--- src/rtl/serial_adder_pkg.sv ---
// Shared definitions for the serial bit sequencer: default word width and FSM state type.
package serial_adder_pkg;

    localparam int unsigned WIDTH_DEFAULT = 32;

    typedef enum logic [1:0] {
        StIdle = 2'd0,
        StRun  = 2'd1,
        StDone = 2'd2
    } seq_state_e;

endpackage

--- src/rtl/seq_len_sat.sv ---
// Word-length saturation: a requested length of 0 or anything above WIDTH becomes WIDTH.
module seq_len_sat
    import serial_adder_pkg::*;
#(
    parameter int unsigned WIDTH = WIDTH_DEFAULT,
    parameter int unsigned CW    = $clog2(WIDTH)
) (
    input  logic [CW:0] len,
    output logic [CW:0] len_sat
);

    localparam logic [CW:0] LenMax = (CW + 1)'(WIDTH);

    assign len_sat = ((len == '0) || (len > LenMax)) ? LenMax : len;

endmodule

--- src/rtl/serial_bit_sequencer.sv ---
// Serial bit sequencer: IDLE/RUN/DONE FSM pacing one LSB-first word of up to WIDTH bits.
// Defining SERIAL_SEQ_ABORT_EN adds the abort input and aborted pulse output.
module serial_bit_sequencer
    import serial_adder_pkg::*;
#(
    parameter int unsigned WIDTH = WIDTH_DEFAULT,
    parameter int unsigned CW    = $clog2(WIDTH)
) (
    input  logic          clk,
    input  logic          rst_n,
    input  logic          start,
    input  logic [CW:0]   len,
    input  logic          pause,
    output logic [CW-1:0] count,
    output logic          shift_en,
    output logic          last,
    output logic          busy,
    output logic          done
`ifdef SERIAL_SEQ_ABORT_EN
    ,
    input  logic          abort,
    output logic          aborted
`endif
);

    localparam logic [CW:0]   LenMax   = (CW + 1)'(WIDTH);
    localparam logic [CW:0]   LenOne   = (CW + 1)'(1);
    localparam logic [CW-1:0] CountOne = CW'(1);

    seq_state_e    state_q, state_d;
    logic [CW-1:0] count_q, count_d;
    logic [CW:0]   len_q, len_d;
    logic [CW:0]   len_sat;
    logic          abort_run;

    seq_len_sat #(
        .WIDTH (WIDTH),
        .CW    (CW)
    ) u_len_sat (
        .len     (len),
        .len_sat (len_sat)
    );

`ifdef SERIAL_SEQ_ABORT_EN
    logic aborted_q;

    // Abort only matters in RUN and overrides both pause and the final bit.
    assign abort_run = abort && (state_q == StRun);
    assign aborted   = aborted_q;

    always_ff @(posedge clk) begin
        if (!rst_n) begin
            aborted_q <= 1'b0;
        end else begin
            aborted_q <= abort_run;
        end
    end
`else
    assign abort_run = 1'b0;
`endif

    assign count    = count_q;
    assign busy     = (state_q == StRun);
    assign done     = (state_q == StDone);
    assign shift_en = busy && !pause && !abort_run;
    assign last     = shift_en && ({1'b0, count_q} == (len_q - LenOne));

    always_comb begin
        state_d = state_q;
        count_d = count_q;
        len_d   = len_q;
        case (state_q)
            StIdle, StDone: begin
                count_d = '0;
                if (start) begin
                    state_d = StRun;
                    len_d   = len_sat;
                end else begin
                    state_d = StIdle;
                end
            end
            StRun: begin
                if (abort_run) begin
                    state_d = StIdle;
                    count_d = '0;
                end else if (last) begin
                    state_d = StDone;
                end else if (shift_en) begin
                    count_d = count_q + CountOne;
                end
            end
            default: begin
                state_d = StIdle;
                count_d = '0;
            end
        endcase
    end

    always_ff @(posedge clk) begin
        if (!rst_n) begin
            state_q <= StIdle;
            count_q <= '0;
            len_q   <= LenMax;
        end else begin
            state_q <= state_d;
            count_q <= count_d;
            len_q   <= len_d;
        end
    end

endmodule
--- config.mk ---
export PLATFORM = ihp-sg13g2
export DESIGN_NAME = serial_bit_sequencer
export DESIGN_NICKNAME = d
export VERILOG_FILES = /design/src/rtl/serial_adder_pkg.sv /design/src/rtl/seq_len_sat.sv /design/src/rtl/serial_bit_sequencer.sv
export SDC_FILE = /design/constraint.sdc
export NUM_CORES = 1
export LEC_CHECK = 0
export ABC_AREA = 1
export BUFFER_PORTS_ARGS = -buffer_cell sg13g2_buf_2
export CORE_AREA = 35 35 98 101
export CTS_CLUSTER_SIZE = 6
export DETAILED_ROUTE_END_ITERATION = 10
export DIE_AREA = 0 0 133 136
export GPL_TIMING_DRIVEN = 1
export PLACE_DENSITY = 0.64
export SYNTH_ARGS = -nofsm -noshare
export SYNTH_HDL_FRONTEND = slang
export SYNTH_SLANG_ARGS = --single-unit
--- constraint.sdc ---
create_clock -name clk -period 3 [get_ports clk]
set_clock_uncertainty 0.1 [all_clocks]
set_input_delay 0.3 -clock clk [delete_from_list [all_inputs] [get_ports clk]]
set_output_delay 0.3 -clock clk [all_outputs]
set_load 0.02 [all_outputs]
==> results of run 1 <==
[routing by layer]
layer	vias to the layer above	track usage (%)
Metal5	-	0
Metal4	0	0
Metal3	8	3.26
Metal2	313	6.11
Metal1	415	-
[worst min path at each step]
stage / end / slack (ns) / cells past startpoint
finish: len_q[3] / 0.21 / 3
global route: len_q[3] / 0.20 / 3
CTS: len_q[3] / 0.20 / 3
detailed placement: len_q[2] / 0.23 / 2
global placement: len_q[2] / 0.21 / 2
floorplan: len_q[4] / 0.18 / 2
[report_power, final]
group	total [uW]	switching (uW)	internal [uW]
logic	44.8	26.8	18.0
clock network	57.9	36.6	21.2
registers	244	4.68	239
[synthesized netlist by cell type, drive strengths merged]
| cell | count |
|---|---|
| dfrbpq | 13 |
| tiehi | 1 |
| a21oi | 9 |
| nand2b | 1 |
| nand3 | 7 |
| nand4 | 1 |
| nor2 | 13 |
| or2 | 1 |
| nor2b | 4 |
| nor3 | 5 |
| nand2 | 27 |
| o21ai | 6 |
| a21o | 1 |
| inv | 15 |
| xnor2 | 3 |
| nor4 | 2 |
[tightest hold or removal path, delay by kind of cell]
family	cells	cell delay, ns
buf+inv	1	0.06
compound gates	1	0.06
simple gates	1	0.04
[kinds of logic (layout without fill, tap and decap cells)]
kind of cell	after synthesis	count (layout)	share of synthesized area [%]
AO/OA/AOI/OAI	16	16	10.2
XOR/XNOR	3	3	2.99
buffers and inverters	15	38	6.09
flip-flops	13	13	43.7
other	1	13	0.498
AND/OR/NAND/NOR	61	61	36.6
[area by class of cell]
cell class,count,area share (%)
Tie cell,13,5.39
Timing Repair Buffer,19,9.75
Multi-Input combinational cell,80,41.5
Clock buffer,3,1.56
Sequential cell,13,36.4
Clock inverter,1,0.311
Inverter,15,5.08
[registers in the layout, summed over array words and instances, names as in the netlist]
signal   cells
state_q      2
len_q        6
count        5
[layout by cell type, fill, tap and decap left out]
master,netlist,final
nand2_1,21,21
or2_1,1,1
a21oi_1,9,9
nor2b_2,1,1
inv_2,1,1
nor3_1,4,4
nor4_1,2,2
inv_4,1,1
dfrbpq_1,13,13
nand2b_1,1,1
nor2_2,4,4
a21o_1,1,1
buf_2,0,21
tiehi,1,13
nor3_2,1,1
nor2b_1,3,3
inv_1,13,14
o21ai_1,6,6
nand3_1,7,7
nand2_2,6,6
buf_1,0,1
xnor2_1,3,3
nand4_1,1,1
nor2_1,9,9
[per-stage QoR]
| stage | power, uW | utilization, % | instances | hold slack, ns | worst slack (ns) |
|---|---|---|---|---|---|
| 6_report | 346 | 46.0 | 144 | 0.209 | 1.49 |
| 5_1_grt | 362 | 46.0 | 144 | 0.203 | 1.38 |
| 4_1_cts | 350 | 46.0 | 144 | 0.197 | 1.47 |
| 3_5_place_dp | 294 | 45.1 | 140 | 0.226 | 1.60 |
| 3_3_place_gp | 293 | 45.1 | 140 | 0.211 | 1.62 |
| 2_1_floorplan | 280 | - | 121 | 0.180 | 1.64 |
==> flow_summary_export.csv, run 1 <==
group,metric,value,unit
route,drt-metal2-wl,1.73,mm
clocking,cts_setup_buffers,0,
sta,fmax,662,MHz
die,fp.coreArea,3800,sq um
worst_setup_path,slowest_delay,0.25,ns
worst_setup_path,crit_top_cell,"nand2_2",
route,wl_metal4,24,um
synthesis,netlist_instances,109,
die,ios,19,
min_path,hold_path_startpoint,"len[3]",
synthesis,synth-seq-cells,13,
global_routing,antenna_found_initial,0,
min_path,hp-class,"in2reg",
global_routing,grt_max_degree,9,
synthesis,synth_top_area_share,43.7,%
synthesis,ys_top_cells_by_area,"dfrbpq_1 (44%), nand2_1 (10%), a21oi_1 (5.6%), inv_1 (4.9%), nand2_2 (4.5%)",
route,vias,736,
cells_and_area,design_area,1750,sq um
synthesis,netlist_area,1460,sq um
worst_setup_path,crit_end,"last",
clocking,insertion_delay,0.17,ns
clocking,clockBufferDepth,2,
worst_setup_path,startpoint_type,"flop",
cells_and_area,multi_input_area,726,sq um
synthesis,ys_seq_area_share,43.7,%
sta,finalCritPeriodShare,50.3,%
power_and_ir_drop,max-vdd-ir-drop,1.60,mV
synthesis,ys_warn_count,1,
clocking,cts_buffers,3,
route,drtIter0Drc,20,
worst_setup_path,reg2reg_slack,1.62,ns
clocking,clkSinkCount,13,
worst_setup_path,endpoint_kind,"output port",
route,routed_wl,2.86,mm
die,die_area,18100,sq um
die,taps,0,
worst_setup_path,rr_worst_depth,9,
route,highest_layer,"Metal4",
synthesis,yosysTopAreaCell,"dfrbpq_1",
worst_setup_path,path_depth,9,
route,wl_metal3,1.11,mm
place,port-buffer-count,18,
global_routing,grt_usage,2.26,%
place,hpwl,2.43,mm
worst_setup_path,worstPathRequired,2.60,ns
global_routing,grt-ovfl-total,0,
sta,finalMaxSlewViolations,0,
clocking,cts_root_buffer,"buf_2",
worst_setup_path,reg2reg_to,"count[2]",
die,die_h,136,um
sta,rsz0062_at_grt,"no",
worst_setup_path,cp.arrival,1.11,ns
power_and_ir_drop,leakage,0.130,uW
synthesis,postSynthAreaPerCell,13.4,sq um
place,gp_congestion,0.484,
clocking,post_cts_resized,0,
die,start_util,38.4,%
route,post_drt_wl_per_cell,19.8,um
sta,setup_viol,0,
route,drc,0,
sta,period_minus_slack,1.51,ns
die,rows,16,
cells_and_area,antenna_cells,0,
clocking,postCtsHoldBufs,0,
worst_setup_path,slowest_stage,"dfrbpq_1",
global_routing,grt_pass1_vias,773,
cells_and_area,seqCellArea,637,sq um
worst_setup_path,crit_type,"reg2out",
sta,drv_fanout,0,
cells_and_area,drive_gt1_share,24.3,%
route,drtPass1Iterations,4,
clocking,tritoncts,"built",
synthesis,yosysUniqueCellTypes,22,
run_status,outcome,"finished, final reports clean",
sta,finalHoldViolCount,0,
worst_setup_path,path_delay_family,"simple AND/OR/NAND/NOR gates",
worst_setup_path,crit_buf_inv,2,
clocking,cts_htree_levels,1,
worst_setup_path,cp_max_fo,4,
cells_and_area,finalNetCount,155,
sta,worst_pin_slew,0.420,ns
worst_setup_path,crit_start,"len_q[1]",
job,max_cap_viol_count,0,
worst_setup_path,reg2reg_from,"len_q[1]",
global_routing,grt_pass1_wl,4.49,mm
route,vias_per_cell,5.11,
sta,fin_setup_tns,0,ns
power_and_ir_drop,p_per_area,198,nW/um^2
worst_setup_path,crit_chain,"nor2_2 -> nand2_2 -> nand2_2 -> nand2_1 -> xnor2_1 -> nor2_2 -> nand2_2 -> inv_2 -> buf_2",
clocking,clk_pin_slew_worst_paths,0.08,ns
place,postPlaceCellArea,1720,sq um
die,chipWidth,133,um
sta,max_slew_margin,83.2,%
cells_and_area,fill_cells,259,
route,ant_nets,0,
cells_and_area,area_growth,19.9,%
Note: power is estimated with default switching activity, not from simulation.
==> inputs of run 2 (changes only) <==
- clock period: 3 -> 1.4 ns (I/O delays scaled with it)
==> flow_summary_export.csv, run 2 (synthesis gave the netlist of run 1 again) <==
group,metric,value,unit
sta,setup_viol,0,
cells_and_area,most-common-layout-cells,"nand2_1 (20), buf_2 (20), inv_1 (14), tiehi (13), dfrbpq_1 (11)",
power_and_ir_drop,p_per_area,416,nW/um^2
global_routing,grt_usage,2.22,%
place,place_inst,142,
sta,worst_pin_slew,0.204,ns
clocking,cts_htree_levels,1,
die,die_h,136,um
route,ant_nets,0,
power_and_ir_drop,p_sw,151,uW
worst_setup_path,path_delay_family,"simple AND/OR/NAND/NOR gates",
power_and_ir_drop,p_clk_share,17.0,%
worst_setup_path,slowest_delay,0.22,ns
cells_and_area,fill_cells,244,
worst_setup_path,crit_type,"reg2out",
min_path,hp-class,"in2reg",
sta,finalHoldViolCount,0,
power_and_ir_drop,total_power,751,uW
worst_setup_path,reg2reg_slack,0.12,ns
sta,drv_fanout,0,
worst_setup_path,crit_buf_inv,2,
power_and_ir_drop,internal-power,601,uW
worst_setup_path,worstPathRequired,1.16,ns
die,taps,0,
clocking,cts_buffers,3,
cells_and_area,finalNetCount,160,
global_routing,antenna_found_initial,0,
worst_setup_path,slowest_stage,"dfrbpq_2",
cells_and_area,antenna_cells,0,
sta,whs,0.0405,ns
clocking,tritoncts,"built",
run_status,outcome,"finished, final reports clean",
route,post_drt_wl_per_cell,19.4,um
cells_and_area,largest_reg_flops,6,
die,start_util,38.4,%
clocking,clkSinkCount,13,
worst_setup_path,cp_max_fo,4,
route,drtIter0Drc,35,
worst_setup_path,endpoint_kind,"output port",
clocking,insertion_delay,0.18,ns
sta,rsz0062_at_grt,"no",
clocking,cts_root_buffer,"buf_2",
route,drc,0,
sta,finalCritPeriodShare,92.6,%
sta,period_minus_slack,1.30,ns
die,die_area,18100,sq um
cells_and_area,drive_gt1_share,25.5,%
worst_setup_path,startpoint_type,"flop",
global_routing,grt-ovfl-total,0,
place,gp_congestion,0.487,
sta,fin_setup_tns,0,ns
route,routed_wl,2.90,mm
die,chipWidth,133,um
clocking,clockBufferDepth,2,
power_and_ir_drop,leakage,0.129,uW
route,drtPass1Iterations,4,
route,vias,748,
global_routing,grt_max_degree,9,
place,hpwl,2.47,mm
sta,finalMaxSlewViolations,0,
power_and_ir_drop,max-vdd-ir-drop,2.04,mV
power_and_ir_drop,switching_share,20.1,%
route,vias_per_cell,5.02,
cells_and_area,area_growth,23.9,%
power_and_ir_drop,seq_power_share,69.5,%
die,rows,16,
place,port-buffer-count,18,
sta,max_slew_margin,91.9,%
sta,fmax,771,MHz
die,ios,19,
cells_and_area,top_register,"len_q",
worst_setup_path,crit_chain,"nor2_2 -> nand3_1 -> nand2_2 -> xnor2_1 -> nor2_2 -> nand2_2 -> inv_2 -> buf_8",
die,fp.coreArea,3800,sq um
global_routing,grt_pass1_vias,736,
job,max_cap_viol_count,0,
global_routing,grt_pass1_wl,4.36,mm
power_and_ir_drop,power_frac_comb,13.5,%
cells_and_area,layout.cells.non_filler,149,
worst_setup_path,cp.arrival,1.06,ns
clocking,clk_pin_slew_worst_paths,0.09,ns
-- run 2: timing repair --
action,in CTS,in global routing
endpoints found under the setup margin,1,1
pin swaps,0,2
resized for setup,1,3
setup buffers,0,3
hold buffers,0,0
-- run 2: final cells by class --
class / count / area [sq um] / area share (%)
Timing Repair Buffer: 24 / 221 / 12.2
Multi-Input combinational cell: 80 / 729 / 40.4
Clock inverter: 1 / 5.44 / 0.301
Clock buffer: 3 / 27.2 / 1.51
Inverter: 15 / 88.9 / 4.92
Tie cell: 13 / 94.3 / 5.22
Sequential cell: 13 / 640 / 35.4
-- run 2: power by group through the flow --
stage / registers, uW / logic (uW) / clock network [uW]
floorplan: 531 / 69.2 / 0
global route: 522 / 115 / 145
finish: 522 / 102 / 128
CTS: 522 / 98.0 / 135
detailed placement: 533 / 97.6 / 0
global placement: 533 / 96.3 / 0
-- run 2: layer usage --
| layer | global-route usage, % | wire length, um |
|---|---|---|
| Metal2 | 6.14 | 1690 |
| Metal3 | 3.13 | 1120 |
| Metal4 | 0 | 84 |
| Metal5 | 0 | 0 |
-- run 2: path summary, 6_finish.rpt --
| check | startpoint | cells past startpoint | to |
|---|---|---|---|
| min reg2reg | len_q[4] | 2 | len_q[4] |
| min | len[2] | 3 | len_q[2] |
| max reg2reg | len_q[1] | 9 | count[2] |
| max | len_q[1] | 8 | last |
-- run 2: metrics by stage --
stage / util [%] / worst slack [ns] / instance area, sq um
4_1_cts: 46.4 / 0.0157 / 1770
2_1_floorplan: - / 0.180 / 1550
3_5_place_dp: 45.5 / 0.122 / 1730
6_report: 47.5 / 0.104 / 1810
3_3_place_gp: 45.5 / 0.172 / 1730
5_1_grt: 47.5 / 0.0107 / 1810
-- run 2: worst min-delay path, delay by kind of cell --
kind            cells  cell delay, ns
simple gates        1            0.04
compound gates      1            0.06
buf+inv             1            0.06
